This run uses the ASAP7 PDK with modified .lib files. The gates' delay, capacitance and power values were changed, so the results differ from those of the original ASAP7. The other PDK files (.lef, .gds, wire RC) are unchanged.

--- src/rtl/ula_arbiter.sv ---
// Round-robin arbiter sharing one combinational ULA between two requesters.
// Operands are registered toward the ULA; the result is captured one cycle later.
module ula_arbiter #(
   parameter int ULA_OP = 3,
   parameter int BITS   = 8
) (
   input  logic              clk_in,
   input  logic              rst_in,
   input  logic              req0_valid_in,
   input  logic [ULA_OP-1:0] req0_op_in,
   input  logic [BITS-1:0]   req0_a_in,
   input  logic [BITS-1:0]   req0_b_in,
   output logic              req0_ready_out,
   output logic              req0_done_out,
   input  logic              req1_valid_in,
   input  logic [ULA_OP-1:0] req1_op_in,
   input  logic [BITS-1:0]   req1_a_in,
   input  logic [BITS-1:0]   req1_b_in,
   output logic              req1_ready_out,
   output logic              req1_done_out,
   output logic [BITS-1:0]   result_out,
   output logic              busy_out,
   output logic [ULA_OP-1:0] ula_op_out,
   output logic [BITS-1:0]   ula_a_out,
   output logic [BITS-1:0]   ula_b_out,
   input  logic [BITS-1:0]   ula_result_in
);

   typedef enum logic {IDLE, EXEC} state_t;

   state_t state;
   logic   last_grant;
   logic   sel;
   logic   accept;

   // sel: 0 picks requester 0, 1 picks requester 1; only the other one when both contend
   always_comb begin
      sel = 1'b0;
      if (req0_valid_in && req1_valid_in)
         sel = ~last_grant;
      else if (req1_valid_in)
         sel = 1'b1;
      accept         = (state == IDLE) && !rst_in && (req0_valid_in || req1_valid_in);
      req0_ready_out = accept && !sel;
      req1_ready_out = accept && sel;
   end

   assign busy_out = (state == EXEC);

   always_ff @(posedge clk_in) begin
      if (rst_in) begin
         state         <= IDLE;
         last_grant    <= 1'b1;
         result_out    <= '0;
         req0_done_out <= 1'b0;
         req1_done_out <= 1'b0;
         ula_op_out    <= '0;
         ula_a_out     <= '0;
         ula_b_out     <= '0;
      end else begin
         case (state)
            IDLE: begin
               req0_done_out <= 1'b0;
               req1_done_out <= 1'b0;
               if (accept) begin
                  ula_op_out <= sel ? req1_op_in : req0_op_in;
                  ula_a_out  <= sel ? req1_a_in  : req0_a_in;
                  ula_b_out  <= sel ? req1_b_in  : req0_b_in;
                  last_grant <= sel;
                  state      <= EXEC;
               end
            end
            EXEC: begin
               // last_grant still names the requester whose operands are at the ULA
               result_out    <= ula_result_in;
               req0_done_out <= ~last_grant;
               req1_done_out <= last_grant;
               state         <= IDLE;
            end
            default: state <= IDLE;
         endcase
      end
   end

endmodule
--- config.mk ---
export PLATFORM = asap7
export DESIGN_NAME = ula_arbiter
export DESIGN_NICKNAME = d
export VERILOG_FILES = /design/src/rtl/ula_arbiter.sv
export SDC_FILE = /design/constraint.sdc
export NUM_CORES = 1
export LEC_CHECK = 0
export BUFFER_PORTS_ARGS = -buffer_cell BUFx4_ASAP7_75t_R
export CAP_MARGIN = 10
export CORE_UTILIZATION = 51
export CORNER = WC
export DETAILED_ROUTE_END_ITERATION = 6
export GPL_TIMING_DRIVEN = 0
export HOLD_SLACK_MARGIN = 3.0
export PLACE_DENSITY_LB_ADDON = 0.08
export SLEW_MARGIN = 15
export SYNTH_ARGS = -nofsm -noshare
export SYNTH_HDL_FRONTEND = slang
export SYNTH_SLANG_ARGS = --single-unit
export WC_NLDM_LIB_FILES = /design/modified/asap7sc7p5t_AO_RVT_SS_nldm_211120.lib /design/modified/asap7sc7p5t_INVBUF_RVT_SS_nldm_220122.lib /design/modified/asap7sc7p5t_OA_RVT_SS_nldm_211120.lib /design/modified/asap7sc7p5t_SIMPLE_RVT_SS_nldm_211120.lib /design/modified/asap7sc7p5t_SEQ_RVT_SS_nldm_220123.lib
--- constraint.sdc ---
# times in ps, capacitances in fF
create_clock -name clk_in -period 700 [get_ports clk_in]
set_input_delay 70 -clock clk_in [delete_from_list [all_inputs] [get_ports clk_in]]
set_output_delay 70 -clock clk_in [all_outputs]
set_load 10 [all_outputs]
--- asap7_excerpts/config.mk ---
# From asap7/config.mk (excerpt)
# A value set with ?= is a default, which the design's own settings replace.
export DONT_USE_CELLS          = *x1p*_ASAP7* *xp*_ASAP7*
export DONT_USE_CELLS          += SDF* ICG*
export PLACE_DENSITY ?= 0.60
export MIN_ROUTING_LAYER       ?= M2
export MIN_CLK_ROUTING_LAYER   ?= M4
export MAX_ROUTING_LAYER       ?= M7
--- asap7_excerpts/tech.lef ---
# From asap7/lef/asap7_tech_1x_201209.lef (excerpt)
LAYER M1
  TYPE ROUTING ;
  DIRECTION VERTICAL ;
  PITCH 0.036 ;
  WIDTH 0.018 ;
END M1
LAYER M2
  TYPE ROUTING ;
  DIRECTION HORIZONTAL ;
  WIDTH 0.018 ;
  PITCH 0.045 0.036 ;
END M2
LAYER M3
  TYPE ROUTING ;
  DIRECTION VERTICAL ;
  PITCH 0.036 ;
  WIDTH 0.018 ;
END M3
LAYER M4
  TYPE ROUTING ;
  DIRECTION HORIZONTAL ;
  PITCH 0.048 ;
  WIDTH 0.024 ;
END M4
LAYER M5
  TYPE ROUTING ;
  DIRECTION VERTICAL ;
  PITCH 0.048 ;
  WIDTH 0.024 ;
END M5
LAYER M6
  TYPE ROUTING ;
  DIRECTION HORIZONTAL ;
  PITCH 0.064 ;
  WIDTH 0.032 ;
END M6
LAYER M7
  TYPE ROUTING ;
  DIRECTION VERTICAL ;
  PITCH 0.064 ;
  WIDTH 0.032 ;
  TYPE ROUTING ;
  DIRECTION VERTICAL ;
END M7
# From asap7/lef/asap7sc7p5t_28_R_1x_220121a.lef (excerpt)
SITE asap7sc7p5t
  CLASS CORE ;
  SIZE 0.054 BY 0.270 ;
END asap7sc7p5t
--- asap7_excerpts/setRC.tcl ---
# From asap7/setRC.tcl (excerpt)
# kohm/um and fF/um, for estimates until the routed wires are extracted.
set_layer_rc -layer M2 -resistance 4.62311E-02 -capacitance 1.84542E-01
set_layer_rc -layer M3 -resistance 3.63251E-02 -capacitance 1.53955E-01
set_layer_rc -layer M4 -resistance 2.03083E-02 -capacitance 1.89434E-01
set_layer_rc -layer M5 -resistance 1.93005E-02 -capacitance 1.71593E-01
set_layer_rc -layer M6 -resistance 1.18619E-02 -capacitance 1.76146E-01
set_layer_rc -layer M7 -resistance 1.25311E-02 -capacitance 1.47030E-01
set_wire_rc -signal -resistance 3.23151E-02 -capacitance 1.73323E-01
set_wire_rc -clock -resistance 5.13971E-02 -capacitance 1.44549E-01
--- asap7_excerpts/modified/cells.lib ---
/* modified .lib (not the original values) */
/* Excerpt of the modified library that the flow read. It holds, for a selection of cell families,
   the type with the most instances after synthesis of the first run. Some cells of the worst setup
   path after layout of the first run are included. Some of that path's arcs have their delay table,
   with only the index points near the path's slews and loads. The other tables are samples, cut to
   their first index points. All files have the units and conditions of the first. Everything else
   is left out. */
/* /design/modified/asap7sc7p5t_AO_RVT_SS_nldm_211120.lib (modified) */
library (asap7sc7p5t_AO_RVT_SS_nldm_211120) {
  delay_model : table_lookup;
  capacitive_load_unit (1,ff);
  leakage_power_unit : "1pW";
  time_unit : "1ps";
  voltage_unit : "1V";
  nom_voltage : 0.63;
  lu_table_template (delay_template_7x7_x1) {
    variable_1 : input_net_transition;
    variable_2 : total_output_net_capacitance;
  }
  cell (AO21x1_ASAP7_75t_R) {
    area : 0.08748;
    leakage_power () {
      value : 2361.44;
    }
    pin (Y) {
      direction : output;
      function : "(A1 * A2) + (B)";
      timing () {
        related_pin : "A1";
        timing_sense : positive_unate;
        timing_type : combinational;
        cell_rise (delay_template_7x7_x1) {
          index_1 ("5, 10");
          index_2 ("0.72, 1.44");
          values ( \
            "26.9834, 32.7253", \
            "28.3643, 34.1096" \
          );
        }
      }
    }
    pin (A1) {
      direction : input;
      capacitance : 0.45791;
    }
    pin (A2) {
      direction : input;
      capacitance : 0.470144;
    }
    pin (B) {
      direction : input;
      capacitance : 0.470935;
    }
  }
}
/* /design/modified/asap7sc7p5t_INVBUF_RVT_SS_nldm_220122.lib (modified) */
library (asap7sc7p5t_INVBUF_RVT_SS_nldm_211120) {
  lu_table_template (delay_template_7x7_x1) {
    variable_1 : input_net_transition;
    variable_2 : total_output_net_capacitance;
  }
  power_lut_template (power_template_7x7_x1) {
    variable_1 : input_transition_time;
    variable_2 : total_output_net_capacitance;
  }
  cell (BUFx2_ASAP7_75t_R) {
    area : 0.0729;
    leakage_power () {
      value : 2489.39;
    }
    pin (Y) {
      direction : output;
      function : "A";
    }
    pin (A) {
      direction : input;
      capacitance : 0.39507;
    }
  }
  cell (BUFx4_ASAP7_75t_R) {
    area : 0.10206;
    pin (Y) {
      direction : output;
      function : "A";
      timing () {
        related_pin : "A";
        timing_sense : positive_unate;
        timing_type : combinational;
        cell_rise (delay_template_7x7_x1) {
          index_1 ("10, 20");
          index_2 ("5.76, 11.52, 23.04");
          values ( \
            "26.8029, 33.5015, 45.9365", \
            "29.1565, 35.8471, 48.2888" \
          );
        }
      }
    }
    pin (A) {
      direction : input;
      capacitance : 0.39888;
    }
  }
  cell (BUFx6f_ASAP7_75t_R) {
    area : 0.1458;
    pin (Y) {
      direction : output;
      function : "A";
      timing () {
        related_pin : "A";
        timing_sense : positive_unate;
        timing_type : combinational;
        cell_rise (delay_template_7x7_x1) {
          index_1 ("20, 40");
          index_2 ("5.76, 11.52, 23.04");
          values ( \
            "19.4002, 23.7316, 31.9886", \
            "23.6675, 28.0613, 36.3124" \
          );
        }
      }
    }
    pin (A) {
      direction : input;
      capacitance : 0.873007;
    }
  }
  cell (INVx1_ASAP7_75t_R) {
    area : 0.04374;
    leakage_power () {
      value : 813.232;
    }
    pin (Y) {
      direction : output;
      function : "!A";
      timing () {
        related_pin : "A";
        timing_sense : negative_unate;
        timing_type : combinational;
        cell_rise (delay_template_7x7_x1) {
          index_1 ("5, 10");
          index_2 ("0.72, 1.44, 2.88");
          values ( \
            "9.33987, 13.7459, 22.446", \
            "11.0032, 15.4396, 24.1496" \
          );
        }
      }
      internal_power () {
        related_pin : "A";
        rise_power (power_template_7x7_x1) {
          index_1 ("5, 10");
          index_2 ("0.72, 1.44, 2.88");
          values ( \
            "0.0517743, 0.0525736, 0.0531418", \
            "0.0502943, 0.0514335, 0.0521033" \
          );
        }
      }
    }
    pin (A) {
      direction : input;
      capacitance : 0.491951;
    }
  }
}
/* /design/modified/asap7sc7p5t_OA_RVT_SS_nldm_211120.lib (modified) */
library (asap7sc7p5t_OA_RVT_SS_nldm_211120) {
  lu_table_template (delay_template_7x7_x1) {
    variable_1 : input_net_transition;
    variable_2 : total_output_net_capacitance;
  }
  power_lut_template (power_template_7x7_x1) {
    variable_1 : input_transition_time;
    variable_2 : total_output_net_capacitance;
  }
  cell (OA211x2_ASAP7_75t_R) {
    area : 0.11664;
    leakage_power () {
      value : 2177.38;
    }
    pin (Y) {
      direction : output;
      function : "(A1 * B * C) + (A2 * B * C)";
      timing () {
        related_pin : "A1";
        timing_sense : positive_unate;
        timing_type : combinational;
        cell_rise (delay_template_7x7_x1) {
          index_1 ("5, 10, 20");
          index_2 ("1.44, 2.88");
          values ( \
            "29.8888, 35.0431", \
            "30.9849, 36.1266", \
            "33.3243, 38.4811" \
          );
        }
      }
      internal_power () {
        related_pin : "C";
        when : "(!A1 * A2 * B)";
        rise_power (power_template_7x7_x1) {
          index_1 ("5, 10, 20");
          index_2 ("1.44, 2.88, 5.76");
          values ( \
            "0.102385, 0.105068, 0.108883", \
            "0.101903, 0.104594, 0.108445", \
            "0.101056, 0.10396, 0.107757" \
          );
        }
      }
    }
    pin (A1) {
      direction : input;
      capacitance : 0.452518;
    }
    pin (A2) {
      direction : input;
      capacitance : 0.481403;
    }
    pin (B) {
      direction : input;
      capacitance : 0.364942;
    }
    pin (C) {
      direction : input;
      capacitance : 0.375156;
    }
  }
}
/* /design/modified/asap7sc7p5t_SIMPLE_RVT_SS_nldm_211120.lib (modified) */
library (asap7sc7p5t_SIMPLE_RVT_SS_nldm_211120) {
  lu_table_template (delay_template_7x7_x1) {
    variable_1 : input_net_transition;
    variable_2 : total_output_net_capacitance;
  }
  cell (AND3x1_ASAP7_75t_R) {
    area : 0.08748;
    leakage_power () {
      value : 1462.57;
    }
    pin (Y) {
      direction : output;
      function : "(A * B * C)";
    }
    pin (A) {
      direction : input;
      capacitance : 0.373094;
    }
    pin (B) {
      direction : input;
      capacitance : 0.34757;
    }
    pin (C) {
      direction : input;
      capacitance : 0.347033;
    }
  }
  cell (AND4x2_ASAP7_75t_R) {
    area : 0.11664;
    pin (Y) {
      direction : output;
      function : "(A * B * C * D)";
      timing () {
        related_pin : "D";
        timing_sense : positive_unate;
        timing_type : combinational;
        cell_rise (delay_template_7x7_x1) {
          index_1 ("10, 20, 40, 80");
          index_2 ("1.44, 2.88");
          values ( \
            "51.252, 58.3592", \
            "53.1041, 60.2024", \
            "56.3693, 63.4822", \
            "62.0379, 69.2576" \
          );
        }
      }
    }
    pin (A) {
      direction : input;
      capacitance : 0.375304;
    }
    pin (B) {
      direction : input;
      capacitance : 0.346899;
    }
    pin (C) {
      direction : input;
      capacitance : 0.344431;
    }
    pin (D) {
      direction : input;
      capacitance : 0.356449;
    }
  }
  cell (NAND2x1_ASAP7_75t_R) {
    area : 0.08748;
    leakage_power () {
      value : 1305.47;
    }
    pin (Y) {
      direction : output;
      function : "(!A) + (!B)";
      timing () {
        related_pin : "A";
        timing_sense : negative_unate;
        timing_type : combinational;
        cell_rise (delay_template_7x7_x1) {
          index_1 ("20, 40, 80");
          index_2 ("0.72, 1.44");
          values ( \
            "23.1673, 28.6377", \
            "30.8339, 37.0989", \
            "41.6319, 50.1827" \
          );
        }
      }
    }
    pin (A) {
      direction : input;
      capacitance : 0.712172;
    }
    pin (B) {
      direction : input;
      capacitance : 0.711822;
    }
  }
  cell (NOR2x1_ASAP7_75t_R) {
    area : 0.08748;
    leakage_power () {
      value : 1541.88;
    }
    pin (Y) {
      direction : output;
      function : "(!A * !B)";
      timing () {
        related_pin : "A";
        timing_sense : negative_unate;
        timing_type : combinational;
        cell_rise (delay_template_7x7_x1) {
          index_1 ("5, 10, 20");
          index_2 ("0.72, 1.44");
          values ( \
            "17.2914, 23.0576", \
            "19.3152, 25.1241", \
            "22.8187, 28.671" \
          );
        }
      }
    }
    pin (A) {
      direction : input;
      capacitance : 0.620535;
    }
    pin (B) {
      direction : input;
      capacitance : 0.630732;
    }
  }
  cell (OR2x2_ASAP7_75t_R) {
    area : 0.08748;
    leakage_power () {
      value : 2099.84;
    }
    pin (Y) {
      direction : output;
      function : "(A) + (B)";
      timing () {
        related_pin : "A";
        timing_sense : positive_unate;
        timing_type : combinational;
        cell_rise (delay_template_7x7_x1) {
          index_1 ("5, 10, 20");
          index_2 ("1.44, 2.88, 5.76");
          values ( \
            "25.9746, 31.2581, 40.8207", \
            "27.8496, 33.1281, 42.7208", \
            "31.4024, 36.6673, 46.237" \
          );
        }
      }
    }
    pin (A) {
      direction : input;
      capacitance : 0.316933;
    }
    pin (B) {
      direction : input;
      capacitance : 0.32617;
    }
  }
}
/* /design/modified/asap7sc7p5t_SEQ_RVT_SS_nldm_220123.lib (modified) */
library (asap7sc7p5t_SEQ_RVT_SS_nldm_220123) {
  lu_table_template (delay_template_7x7) {
    variable_1 : input_net_transition;
    variable_2 : total_output_net_capacitance;
  }
  power_lut_template (passive_power_template_7x1) {
    variable_1 : input_transition_time;
  }
  cell (DFFHQNx1_ASAP7_75t_R) {
    area : 0.2916;
    leakage_power () {
      value : 3651.96;
    }
    pin (QN) {
      direction : output;
      function : "IQN";
      timing () {
        related_pin : "CLK";
        timing_sense : non_unate;
        timing_type : rising_edge;
        cell_fall (delay_template_7x7) {
          index_1 ("20, 40");
          index_2 ("2.88, 5.76");
          values ( \
            "64.1595, 76.9247", \
            "68.736, 81.5035" \
          );
        }
      }
    }
    pin (CLK) {
      direction : input;
      capacitance : 0.406441;
      internal_power () {
        when : "(!D * !QN)";
        fall_power (passive_power_template_7x1) {
          index_1 ("5, 10, 20");
          values ( \
            "0.406172, 0.404279, 0.400592" \
          );
        }
      }
    }
    pin (D) {
      direction : input;
      capacitance : 0.477501;
    }
    ff (IQN,IQNN) {
      clocked_on : "CLK";
      next_state : "!D";
    }
  }
}
# results with the modified .lib
Word-level counts from Yosys, hierarchy flattened
Cells that the tools add are included.

Input port bits: 50. Output and inout bits: 32. Flip-flop bits (word level): 31. Logic and storage cells: 28.

Reduce and logical (&&, ||, !) cells: 9. Bitwise gates (word level): 2. Muxes and demuxes: 9.

Operator list (number): 8-bit two-way mux (2); 1-bit one-hot mux with 2 select lines (3); 1-bit logical AND (5); 1-bit two-way mux (3); 3-bit two-way mux (1); 1-bit logical NOT (2); 1-bit NOT (2); 2-bit AND reduction (1); 1-bit logical OR (1).

Logic depth before layout (Yosys ltp)
Gate-level depths: netlist of the first run.

Word-level depth: 5. Mapped depth: 6.

Worst setup path before layout of the first run
Ideal clock, no wire load.

Kind: input-to-reg. Start point: input port req1_valid_in. End point: register ula_a_out[6]. Stages: 6. Required time: 681.7 ps. Arrival time: 257.1 ps. Slack: 424.6 ps. Path buffers: 2. Cell sequence: BUFx3 > NAND2x1 > AND4x2 > BUFx6f > AO222x2 > AND2x4.

Cells in the longest elaborated chain, start to end: 3. Elaborated cells between the ends (all ways): 7.

RTL lines: from (decl) (line 15) `input logic req1_valid_in,`; 1-bit two-way mux (tied with other cells) (line 41) `else if (req1_valid_in)`; 1-bit two-way mux / 1-bit logical AND (equally long branches) (line 39, 43); 8-bit two-way mux / 2-bit AND reduction (equally long branches); to (signal assigned) (line 67) `ula_a_out <= sel ? req1_a_in : req0_a_in;`; to (decl) (line 24) `output logic [BITS-1:0] ula_a_out,`.

Parallel ways exist; a longest one is shown, timed or not. A chain may end at the register's enable or synchronous reset.

Worst setup path in the final report of the first run
Start point: register last_grant. End point: output port req0_ready_out.

Cells in the longest elaborated chain, start to end: 4.

RTL lines: from (decl) (line 32) `logic last_grant;`; from (signal assigned) (line 69) `last_grant <= sel;`; 1-bit NOT (line 40) `sel = ~last_grant;`; 1-bit two-way mux (line 39) `if (req0_valid_in && req1_valid_in)`; 1-bit logical NOT (line 44) `req0_ready_out = accept && !sel;`; 1-bit logical AND (line 44); to (decl) (line 13) `output logic req0_ready_out,`.

Every way passes these cells.

Cells and area after synthesis of the first run, for the excerpt's cell types
Cells by type: INVx1 (number 34, total area 1.487 µm²); DFFHQNx1 (number 31, total area 9.040 µm²); OA211x2 (number 17, total area 1.983 µm²); AO21x1 (number 17, total area 1.487 µm²); BUFx2 (number 16, total area 1.166 µm²); AND3x1 (number 9, total area 0.787 µm²); OR2x2 (number 8, total area 0.700 µm²); BUFx6f (number 3, total area 0.437 µm²); AND4x2 (number 1, total area 0.117 µm²); NAND2x1 (number 1, total area 0.087 µm²); NOR2x1 (number 1, total area 0.087 µm²); other types (11) (number 35, total area 4.432 µm²); total (number 173, total area 21.812 µm²).

Slew, load and delay along the final worst setup path of the first run
Loads are pin plus wire capacitance. Wire resistance can move a delay away from a plain table lookup.

Kind: reg-to-output. Clock arrival at the launching flip-flop: 43.0 ps.

Arcs: DFFHQNx1 (pins CLK->QN, edges rise->fall, wire delay to the input 0.0 ps, input slew 26.3 ps, fanout 6, load capacitance 3.62 fF, cell delay 68.7 ps); NAND2x1 (pins A->Y, edges fall->rise, wire delay to the input 0.3 ps, input slew 42.6 ps, fanout 1, load capacitance 0.55 fF, cell delay 30.0 ps); AND4x2 (pins D->Y, edges rise->rise, wire delay to the input 0.1 ps, input slew 29.4 ps, fanout 3, load capacitance 2.19 fF, cell delay 58.2 ps); BUFx6f (pins A->Y, edges rise->rise, wire delay to the input 0.3 ps, input slew 30.6 ps, fanout 10, load capacitance 6.23 fF, cell delay 21.6 ps); BUFx4 (pins A->Y, edges rise->rise, wire delay to the input 1.1 ps, input slew 14.8 ps, fanout 1, load capacitance 10.17 fF, cell delay 32.7 ps).

Arrival time: 256.7 ps. Required time: 630.0 ps. Slack: 373.3 ps.

# results with the modified .lib
==> impl_metrics.ini, run 1 <==
[run_status]
status = finished clean

[floorplanning]
coreArea_um2 = 40.2
initial_core_util_pct = 54.2
die_w_um = 8.54
io_pins = 82
rows = 23
die_y_um = 8.54
dieArea_um2 = 72.9

[cells_and_area]
drive_gt1_share_pct = 61.2
diodes = 0
multi_input_area_um2 = 9.42
final_cell_area_um2 = 31.9
area_delta_synth_final_pct = 46.2
seqCellArea_um2 = 9.04
layout.nets = 311
fillers = 188

[logic_synthesis]
yosys-top-cells-count = INVx1 (34), DFFHQNx1 (31), AO21x1 (17), OA211x2 (17), BUFx2 (16)
synth.avg_cell_area_um2 = 0.126
yosysTopAreaCell = DFFHQNx1
syn_nets = 223
synth_most_common_cell = INVx1
syn-cell-area_um2 = 21.8
yosys.area_share.xor_xnor_pct = 0
synth_comb_area_leader = compound AO/OA/AOI/OAI gates
synth_ff_type = DFFHQNx1
ys_ff_latch = 31
yosys_warnings = 1
synth_compound_area_share_pct = 26.3
synthCells = 173
async_reset_ff_share_pct = 0
synth_top_area_share_pct = 41.4
yosysUniqueCellTypes = 22
yosysSeqAreaShare_pct = 41.4
synthTopCellsByArea = DFFHQNx1 (41%), OA211x2 (9.1%), AO21x1 (6.8%), INVx1 (6.8%), AO222x2 (5.6%)
synthSimpleGateAreaFrac_pct = 16.8
yosys.area_share.adder_pct = 0

[run]
maxCapViolCount = 0

[timing]
fmax_mhz = 3060
final_max_slew_viol_count = 0
clock_skew_ps = 3.92
relSlewSlack_pct = 79.2
setup_viol = 0
worst_pin_slew_ps = 66.6
fin_tns_setup_ps = 0
whs_ps = 62.1
period_minus_slack_ps = 327
final-hold-violation-count = 0
rsz0062_at_grt = false
timing.final.ws_setup_ps = 373
finalCritPeriodShare_pct = 46.7

[clocking]
post-cts-setup-buffer-count = 0
cts_made_buffers = 5
insertion_delay_ps = 43
cts_resized = 0
cts_hold_buffers = 0
clkTransAtPathRegs_ps = 26
cts_buffer_depth = 2
cts-root-buf = BUFx2
clock_sinks = 31
h-tree-depth = 2
cts_tree = built

[route]
route.m3.wl_um = 231
wl_m2_um = 166
first_pass_iters = 4
num_vias = 1857
drt.antenna.violating_nets = 0
drc = 0
drtIter0Drc = 22
drt-total-wl_um = 503
wl_per_cell_um = 1.64
m4_length_um = 69
via_per_inst = 6.07

[setup_path]
critPathMaxFanout = 10
r2r_start = last_grant
worstSetupPathType = reg2out
critPathCaptureType = output port
r2r_setup_slack_ps = 439
cp.arrival_ps = 257
critPathLaunchType = flip-flop
reg2reg_depth = 5
reg2reg_to = ula_a_out[6]
cp_data_required_time_ps = 630

[power]
power_density_nw_per_um2 = 2870
ir_drop_v = 0.00115
p_leak_nw = 581

[worst_hold_path]
hp-start = rst_in
min_path_type = in2reg
holdPathStages = 3
hold_end = req1_done_out

[place]
dp_hpwl_um = 405
place_area_um2 = 31.4
pre_cts_ws_ps = 380
gp_congestion = 0.538
io_buffers = 81

[global_routing]
first_global_vias = 1870
grt_pass1_wl_um = 791
overflow = 0
grt_usage_pct = 9.01
grt_start_max_net_pins = 11
==> kinds of logic (layout without fill, tap and decap cells) <==
kind of cell	count (synthesis)	after routing
and+or+nand+nor	36	36
AOI/OAI and AO/OA	50	50
DFF	31	31
buffers and inverters	56	143
==> how the worst max path moves through the flow <==
stage                        startpoint        endpoint  slack, ps  cells past startpoint
after floorplan           req1_valid_in    ula_a_out[6]        425                      6
after global placement    req1_valid_in  req0_ready_out        383                      6
after detailed placement  req1_valid_in  req0_ready_out        380                      6
after CTS                    last_grant  req0_ready_out        373                      4
after global routing         last_grant  req0_ready_out        363                      4
final                        last_grant  req0_ready_out        373                      4
==> per-layer routing <==
metal | share of wire (%) | up-vias | track usage (%)
M7 | 0 | - | 0
M6 | 0 | 0 | 0
M5 | 7.0 | 0 | 4.53
M4 | 14 | 55 | 5.32
M3 | 46 | 141 | 17.5
M2 | 33 | 919 | 17.1
M1 | - | 742 | -
==> sequential cells by signal, summed over array words and instances, names as in the netlist <==
register / count
busy_out: 1
last_grant: 1
req0_done_out: 1
req1_done_out: 1
result_out: 8
ula_a_out: 8
ula_b_out: 8
ula_op_out: 3
==> worst max-delay path, stage by stage, from the launching register on <==
cell,delay [ps]
DFFHQNx1,69
NAND2x1,30
AND4x2,58
BUFx6f,22
BUFx4,33
==> power breakdown <==
part	switching [W]	internal, W
clock	0.0000113	0.00000449
combinational	0.0000206	0.0000122
sequential	0.000000921	0.0000413
total	0.0000328	0.0000580
==> per-stage QoR <==
stage / total power (W) / std cells / util (%)
2_1_floorplan: 0.0000677 / 173 / -
3_3_place_gp: 0.0000765 / 300 / 78.1
3_5_place_dp: 0.0000768 / 300 / 78.1
4_1_cts: 0.0000921 / 306 / 79.2
5_1_grt: 0.0000947 / 306 / 79.2
6_report: 0.0000914 / 306 / 79.2
==> placed cells by master, fill, tap and decap left out, types with 3 or more instances in the layout <==
| cell | synthesis | layout |
|---|---|---|
| AND2x2 | 4 | 4 |
| AO22x1 | 4 | 4 |
| BUFx2 | 16 | 21 |
| BUFx6f | 3 | 3 |
| OA211x2 | 17 | 17 |
| OR3x1 | 3 | 3 |
| AO222x2 | 7 | 7 |
| OR2x2 | 8 | 8 |
| DFFHQNx1 | 31 | 31 |
| AND3x1 | 9 | 9 |
| BUFx4 | 0 | 82 |
| AND2x4 | 8 | 8 |
| INVx1 | 34 | 34 |
| AO21x1 | 17 | 17 |
| OA21x2 | 4 | 4 |
==> area by class of cell <==
cell class	count	area share (%)
Tap cell	46	4.21
Timing Repair Buffer	81	25.9
Inverter	35	4.85
Multi-Input combinational cell	86	29.5
Buffer	21	5.67
Clock buffer	6	1.46
Sequential cell	31	28.3
Note: power is estimated with default switching activity, not from simulation.
==> run 2, diff against run 1 <==
--- a/config.mk
+++ b/config.mk
@@ -7,7 +7,7 @@
 export LEC_CHECK = 0
 export BUFFER_PORTS_ARGS = -buffer_cell BUFx4_ASAP7_75t_R
 export CAP_MARGIN = 10
-export CORE_UTILIZATION = 51
+export CORE_UTILIZATION = 43
 export CORNER = WC
 export DETAILED_ROUTE_END_ITERATION = 6
 export GPL_TIMING_DRIVEN = 0
==> constraint.sdc (replaced) <==
# times in ps, capacitances in fF
create_clock -name clk_in -period 290 [get_ports clk_in]
set_input_delay 29 -clock clk_in [delete_from_list [all_inputs] [get_ports clk_in]]
set_output_delay 29 -clock clk_in [all_outputs]
set_load 10 [all_outputs]
# results with the modified .lib
==> run 2 against run 1 <==
Net effect: clock power grew to 2.7 times the previous value; total power rose by 140%; combinational power grew 140%; routed wire length fell by 4.8%; worst setup slack worse by 350 ps; via count fell by 1.5%.
==> impl_metrics.ini, run 2 (synthesized netlist as in run 1, its figures left out) <==
[run_status]
status = finished clean

[clocking]
cts_buffer_depth = 2
clkTransAtPathRegs_ps = 27
cts_made_buffers = 5
cts_resized = 0
cts_hold_buffers = 0
cts_tree = built
post-cts-setup-buffer-count = 0
h-tree-depth = 2
clock_sinks = 31
cts-root-buf = BUFx2
insertion_delay_ps = 43

[cells_and_area]
seqCellArea_um2 = 9.04
drive_gt1_share_pct = 61.5
area_delta_synth_final_pct = 47.9
multi_input_area_um2 = 9.42
layout.nets = 312
final_common_cell = BUFx4
fillers = 277
layout_common_cells = BUFx4 (81), INVx1 (34), DFFHQNx1 (31), BUFx2 (21)
diodes = 0
top_regs = result_out: 8 flops, ula_a_out: 8 flops, ula_b_out: 8 flops

[route]
drt.antenna.violating_nets = 0
wl_per_cell_um = 1.53
drc = 0
first_pass_iters = 2
drtIter0Drc = 46
num_vias = 1829
drt-total-wl_um = 479
via_per_inst = 5.82

[global_routing]
overflow = 0
grt_start_max_net_pins = 11
grt_usage_pct = 7.34
grt_pass1_wl_um = 785
first_global_vias = 1795

[worst_hold_path]
holdPathStages = 3
hold_end = req1_done_out
min_path_type = in2reg
hp-start = rst_in

[setup_path]
reg2reg_to = ula_b_out[3]
critPathLaunchType = flip-flop
worstSetupPathType = reg2out
reg2reg_depth = 5
r2r_start = busy_out
critPathMaxStageDelay_ps = 62
crit_buf_inv = 2
cpMaxStageDelayCell = DFFHQNx1
cp_top_family = simple AND/OR/NAND/NOR gates
r2r_setup_slack_ps = 34
critPathCaptureType = output port
cp_data_required_time_ps = 261
critPathMaxFanout = 10
cp_cell_sequence = NAND2x1 -> AND4x2 -> BUFx6f -> BUFx4
cp.arrival_ps = 242

[timing]
relSlewSlack_pct = 79.5
finalCritPeriodShare_pct = 93.6
fmax_mhz = 3690
clock_skew_ps = 2.87
fin_tns_setup_ps = 0
setup_viol = 0
final-hold-violation-count = 0
worst_pin_slew_ps = 65.5
rsz0062_at_grt = false
period_minus_slack_ps = 271
final_max_slew_viol_count = 0

[floorplanning]
rows = 26
die_y_um = 9.12
io_pins = 82
die_w_um = 9.12
initial_core_util_pct = 43.9
dieArea_um2 = 83.2
coreArea_um2 = 49.7

[power]
ir_drop_v = 0.00159
power_density_nw_per_um2 = 6940
p_leak_nw = 587
power_w = 0.000224

[run]
maxCapViolCount = 0

[place]
gp_congestion = 0.525
dp_hpwl_um = 373
io_buffers = 81
run 2: cell count changes in the layout (fill, tap and decap cells not counted):
cell / delta
BUFx3: +1
BUFx4: -1
BUFx6f: +1
INVx3: +1
run 2: worst max-delay path by stage:
stage             startpoint             end  slack, ps  cells past startpoint
6_report          last_grant  req0_ready_out         19                      4
5_1_grt           last_grant  req0_ready_out          6                      4
4_1_cts           last_grant  req0_ready_out          7                      4
3_5_place_dp   req1_valid_in    ula_b_out[3]         32                      7
3_3_place_gp   req1_valid_in    ula_b_out[3]         31                      7
2_1_floorplan     last_grant    ula_a_out[6]         34                      5
run 2: cell type report:
type,instances,share of cell area (%)
well taps,52,4.70
clock inverters,1,0.226
inverters,35,4.79
multi-input cells,86,29.2
flip-flops and latches,31,28.0
repair buffers,82,25.9
clock buffers,6,1.58
plain buffers,21,5.60
run 2: metrics by stage:
step | cell area (um2) | instances | util, % | worst slack [ps] | hold slack [ps]
after detailed placement | 31.6 | 306 | 63.6 | 31.8 | 67.0
after floorplan | 21.8 | 173 | - | 33.7 | 42.9
after CTS | 32.2 | 313 | 64.8 | 6.50 | 16.6
after global routing | 32.3 | 314 | 65.0 | 6.07 | 14.9
after global placement | 31.6 | 306 | 63.6 | 30.8 | 66.8
final | 32.3 | 314 | 65.0 | 18.7 | 17.8
run 2: layer usage:
layer  vias to the layer above  wire length (um)  global-route usage [%]
M2                         889               184                    15.7
M6                           0                 0                       0
M3                         135               190                    12.0
M4                          60                52                    3.50
M5                           0                52                    5.41
M7                           -                 0                       0
M1                         745                 -                       -
run 2: power by group:
group / switching (W) / internal (W) / leakage [nW]
Combinational: 0.0000496 / 0.0000297 / 477
Clock: 0.0000297 / 0.0000127 / 11.2
Sequential: 0.00000202 / 0.0000995 / 98.8
run 2: tightest hold or removal path: cells and delay by family:
family,cells,cell delay [ps]
AND/OR/NAND/NOR,1,20
buffers and inverters,2,27
==> run 3, diff against run 2 <==
--- a/config.mk
+++ b/config.mk
@@ -7,7 +7,7 @@
 export LEC_CHECK = 0
 export BUFFER_PORTS_ARGS = -buffer_cell BUFx4_ASAP7_75t_R
 export CAP_MARGIN = 10
-export CORE_UTILIZATION = 43
+export CORE_UTILIZATION = 47
 export CORNER = WC
 export DETAILED_ROUTE_END_ITERATION = 6
 export GPL_TIMING_DRIVEN = 0
==> constraint.sdc (replaced) <==
# times in ps, capacitances in fF
create_clock -name clk_in -period 300 [get_ports clk_in]
set_input_delay 30 -clock clk_in [delete_from_list [all_inputs] [get_ports clk_in]]
set_output_delay 30 -clock clk_in [all_outputs]
set_load 10 [all_outputs]
# results with the modified .lib
==> run 3 against run 2 <==
Net effect: die area shrank 6.7%; total power shrank 0.57%; core utilization grew 8.7 points; via count shrank 2.5%; design area is essentially flat; sequential share of layout area is essentially flat; clock skew grew 0.48 ps; non-clock buffer count shrank 1; count of clock-buffer cells in the layout grew 2.
==> impl_metrics.ini, run 3 (synthesized netlist as in run 1, its figures left out) <==
[run_status]
status = finished clean

[cells_and_area]
layout_common_cells = BUFx4 (82), INVx1 (34), DFFHQNx1 (31), BUFx2 (21)
diodes = 0
final_common_cell = BUFx4
fillers = 235
multi_input_area_um2 = 9.42
layout.nets = 311
area_delta_synth_final_pct = 47.8
seqCellArea_um2 = 9.04
drive_gt1_share_pct = 61.5
top_regs = result_out: 8 flops, ula_a_out: 8 flops, ula_b_out: 8 flops

[power]
power_density_nw_per_um2 = 6900
p_leak_nw = 589
ir_drop_v = 0.00165

[setup_path]
cp_data_required_time_ps = 270
reg2reg_depth = 5
critPathCaptureType = output port
r2r_setup_slack_ps = 43
cp.arrival_ps = 255
critPathLaunchType = flip-flop
critPathMaxFanout = 10
worstSetupPathType = reg2out
r2r_start = last_grant
reg2reg_to = ula_b_out[0]

[clocking]
insertion_delay_ps = 43
h-tree-depth = 2
post-cts-setup-buffer-count = 0
cts_resized = 0
cts_made_buffers = 5
cts_tree = built
cts-root-buf = BUFx2
cts_hold_buffers = 0
clock_sinks = 31
cts_buffer_depth = 2
clkTransAtPathRegs_ps = 28

[floorplanning]
die_y_um = 8.81
io_pins = 82
dieArea_um2 = 77.7
die_w_um = 8.81
initial_core_util_pct = 49.9
coreArea_um2 = 43.7
rows = 24

[timing]
worst_pin_slew_ps = 65.6
clock_skew_ps = 3.35
final_max_slew_viol_count = 0
fin_tns_setup_ps = 0
fmax_mhz = 3510
timing.final.ws_setup_ps = 15.4
period_minus_slack_ps = 285
rsz0062_at_grt = false
final-hold-violation-count = 0
relSlewSlack_pct = 79.5
finalCritPeriodShare_pct = 94.9
setup_viol = 0

[route]
drt-total-wl_um = 479
drc = 0
num_vias = 1784
drtIter0Drc = 38
first_pass_iters = 4
wl_per_cell_um = 1.55
via_per_inst = 5.75
drt.antenna.violating_nets = 0

[run]
maxCapViolCount = 0

[global_routing]
grt_pass1_wl_um = 778
grt_usage_pct = 7.98
overflow = 0
grt_start_max_net_pins = 11
first_global_vias = 1802

[worst_hold_path]
hold_end = req1_done_out
hp-start = rst_in
holdPathStages = 3
min_path_type = in2reg

[place]
io_buffers = 81
gp_congestion = 0.531
dp_hpwl_um = 379
pre_cts_ws_ps = 41.5
## run 3: metal layers
metal | wire length (um) | up-vias | track usage [%]
M1 | - | 744 | -
M2 | 174 | 871 | 16.2
M3 | 201 | 123 | 14.1
M4 | 61 | 46 | 4.58
M5 | 42 | 0 | 4.62
M6 | 0 | 0 | 0
M7 | 0 | - | 0
## run 3: final cells by class
| cell class | instances | share of cell area, % |
|---|---|---|
| plain buffers | 21 | 5.61 |
| multi-input cells | 86 | 29.2 |
| flip-flops and latches | 31 | 28.0 |
| inverters | 35 | 4.79 |
| repair buffers | 81 | 25.6 |
| well taps | 48 | 4.34 |
| clock buffers | 8 | 2.35 |
## run 3: worst max path at each step
| stage | start | endpoint | slack (ps) | cells past startpoint |
|---|---|---|---|---|
| finish | last_grant | req0_ready_out | 15 | 4 |
| global route | last_grant | req0_ready_out | 4 | 4 |
| CTS | last_grant | req0_ready_out | 14 | 4 |
| detailed placement | req1_valid_in | ula_b_out[2] | 42 | 7 |
| global placement | req1_valid_in | ula_a_out[6] | 40 | 7 |
| floorplan | last_grant | ula_a_out[6] | 44 | 5 |
## run 3: worst max-delay path, cell delays in order (launching register included)
cell      delay [ps]
DFFHQNx1          68
NAND2x1           29
AND4x2            58
BUFx6f            21
BUFx4             32
## run 3: report_power, final
group | internal, W | switching, W | leakage [nW] | total (W)
logic | 0.0000285 | 0.0000476 | 474 | 0.0000766
registers | 0.0000962 | 0.00000210 | 98.8 | 0.0000984
clock network | 0.0000183 | 0.0000293 | 15.9 | 0.0000476
total | 0.000143 | 0.0000789 | 589 | 0.000223
## run 3: per-stage QoR
| step | instances | area (um2) | hold WS (ps) | power [W] | util [%] |
|---|---|---|---|---|---|
| finish | 310 | 32.2 | 19.1 | 0.000223 | 73.7 |
| global route | 310 | 32.2 | 16.8 | 0.000230 | 73.7 |
| CTS | 310 | 32.2 | 18.0 | 0.000224 | 73.7 |
| detailed placement | 302 | 31.5 | 68.1 | 0.000178 | 72.0 |
| global placement | 302 | 31.5 | 67.7 | 0.000178 | 72.0 |
| floorplan | 173 | 21.8 | 43.9 | 0.000158 | - |
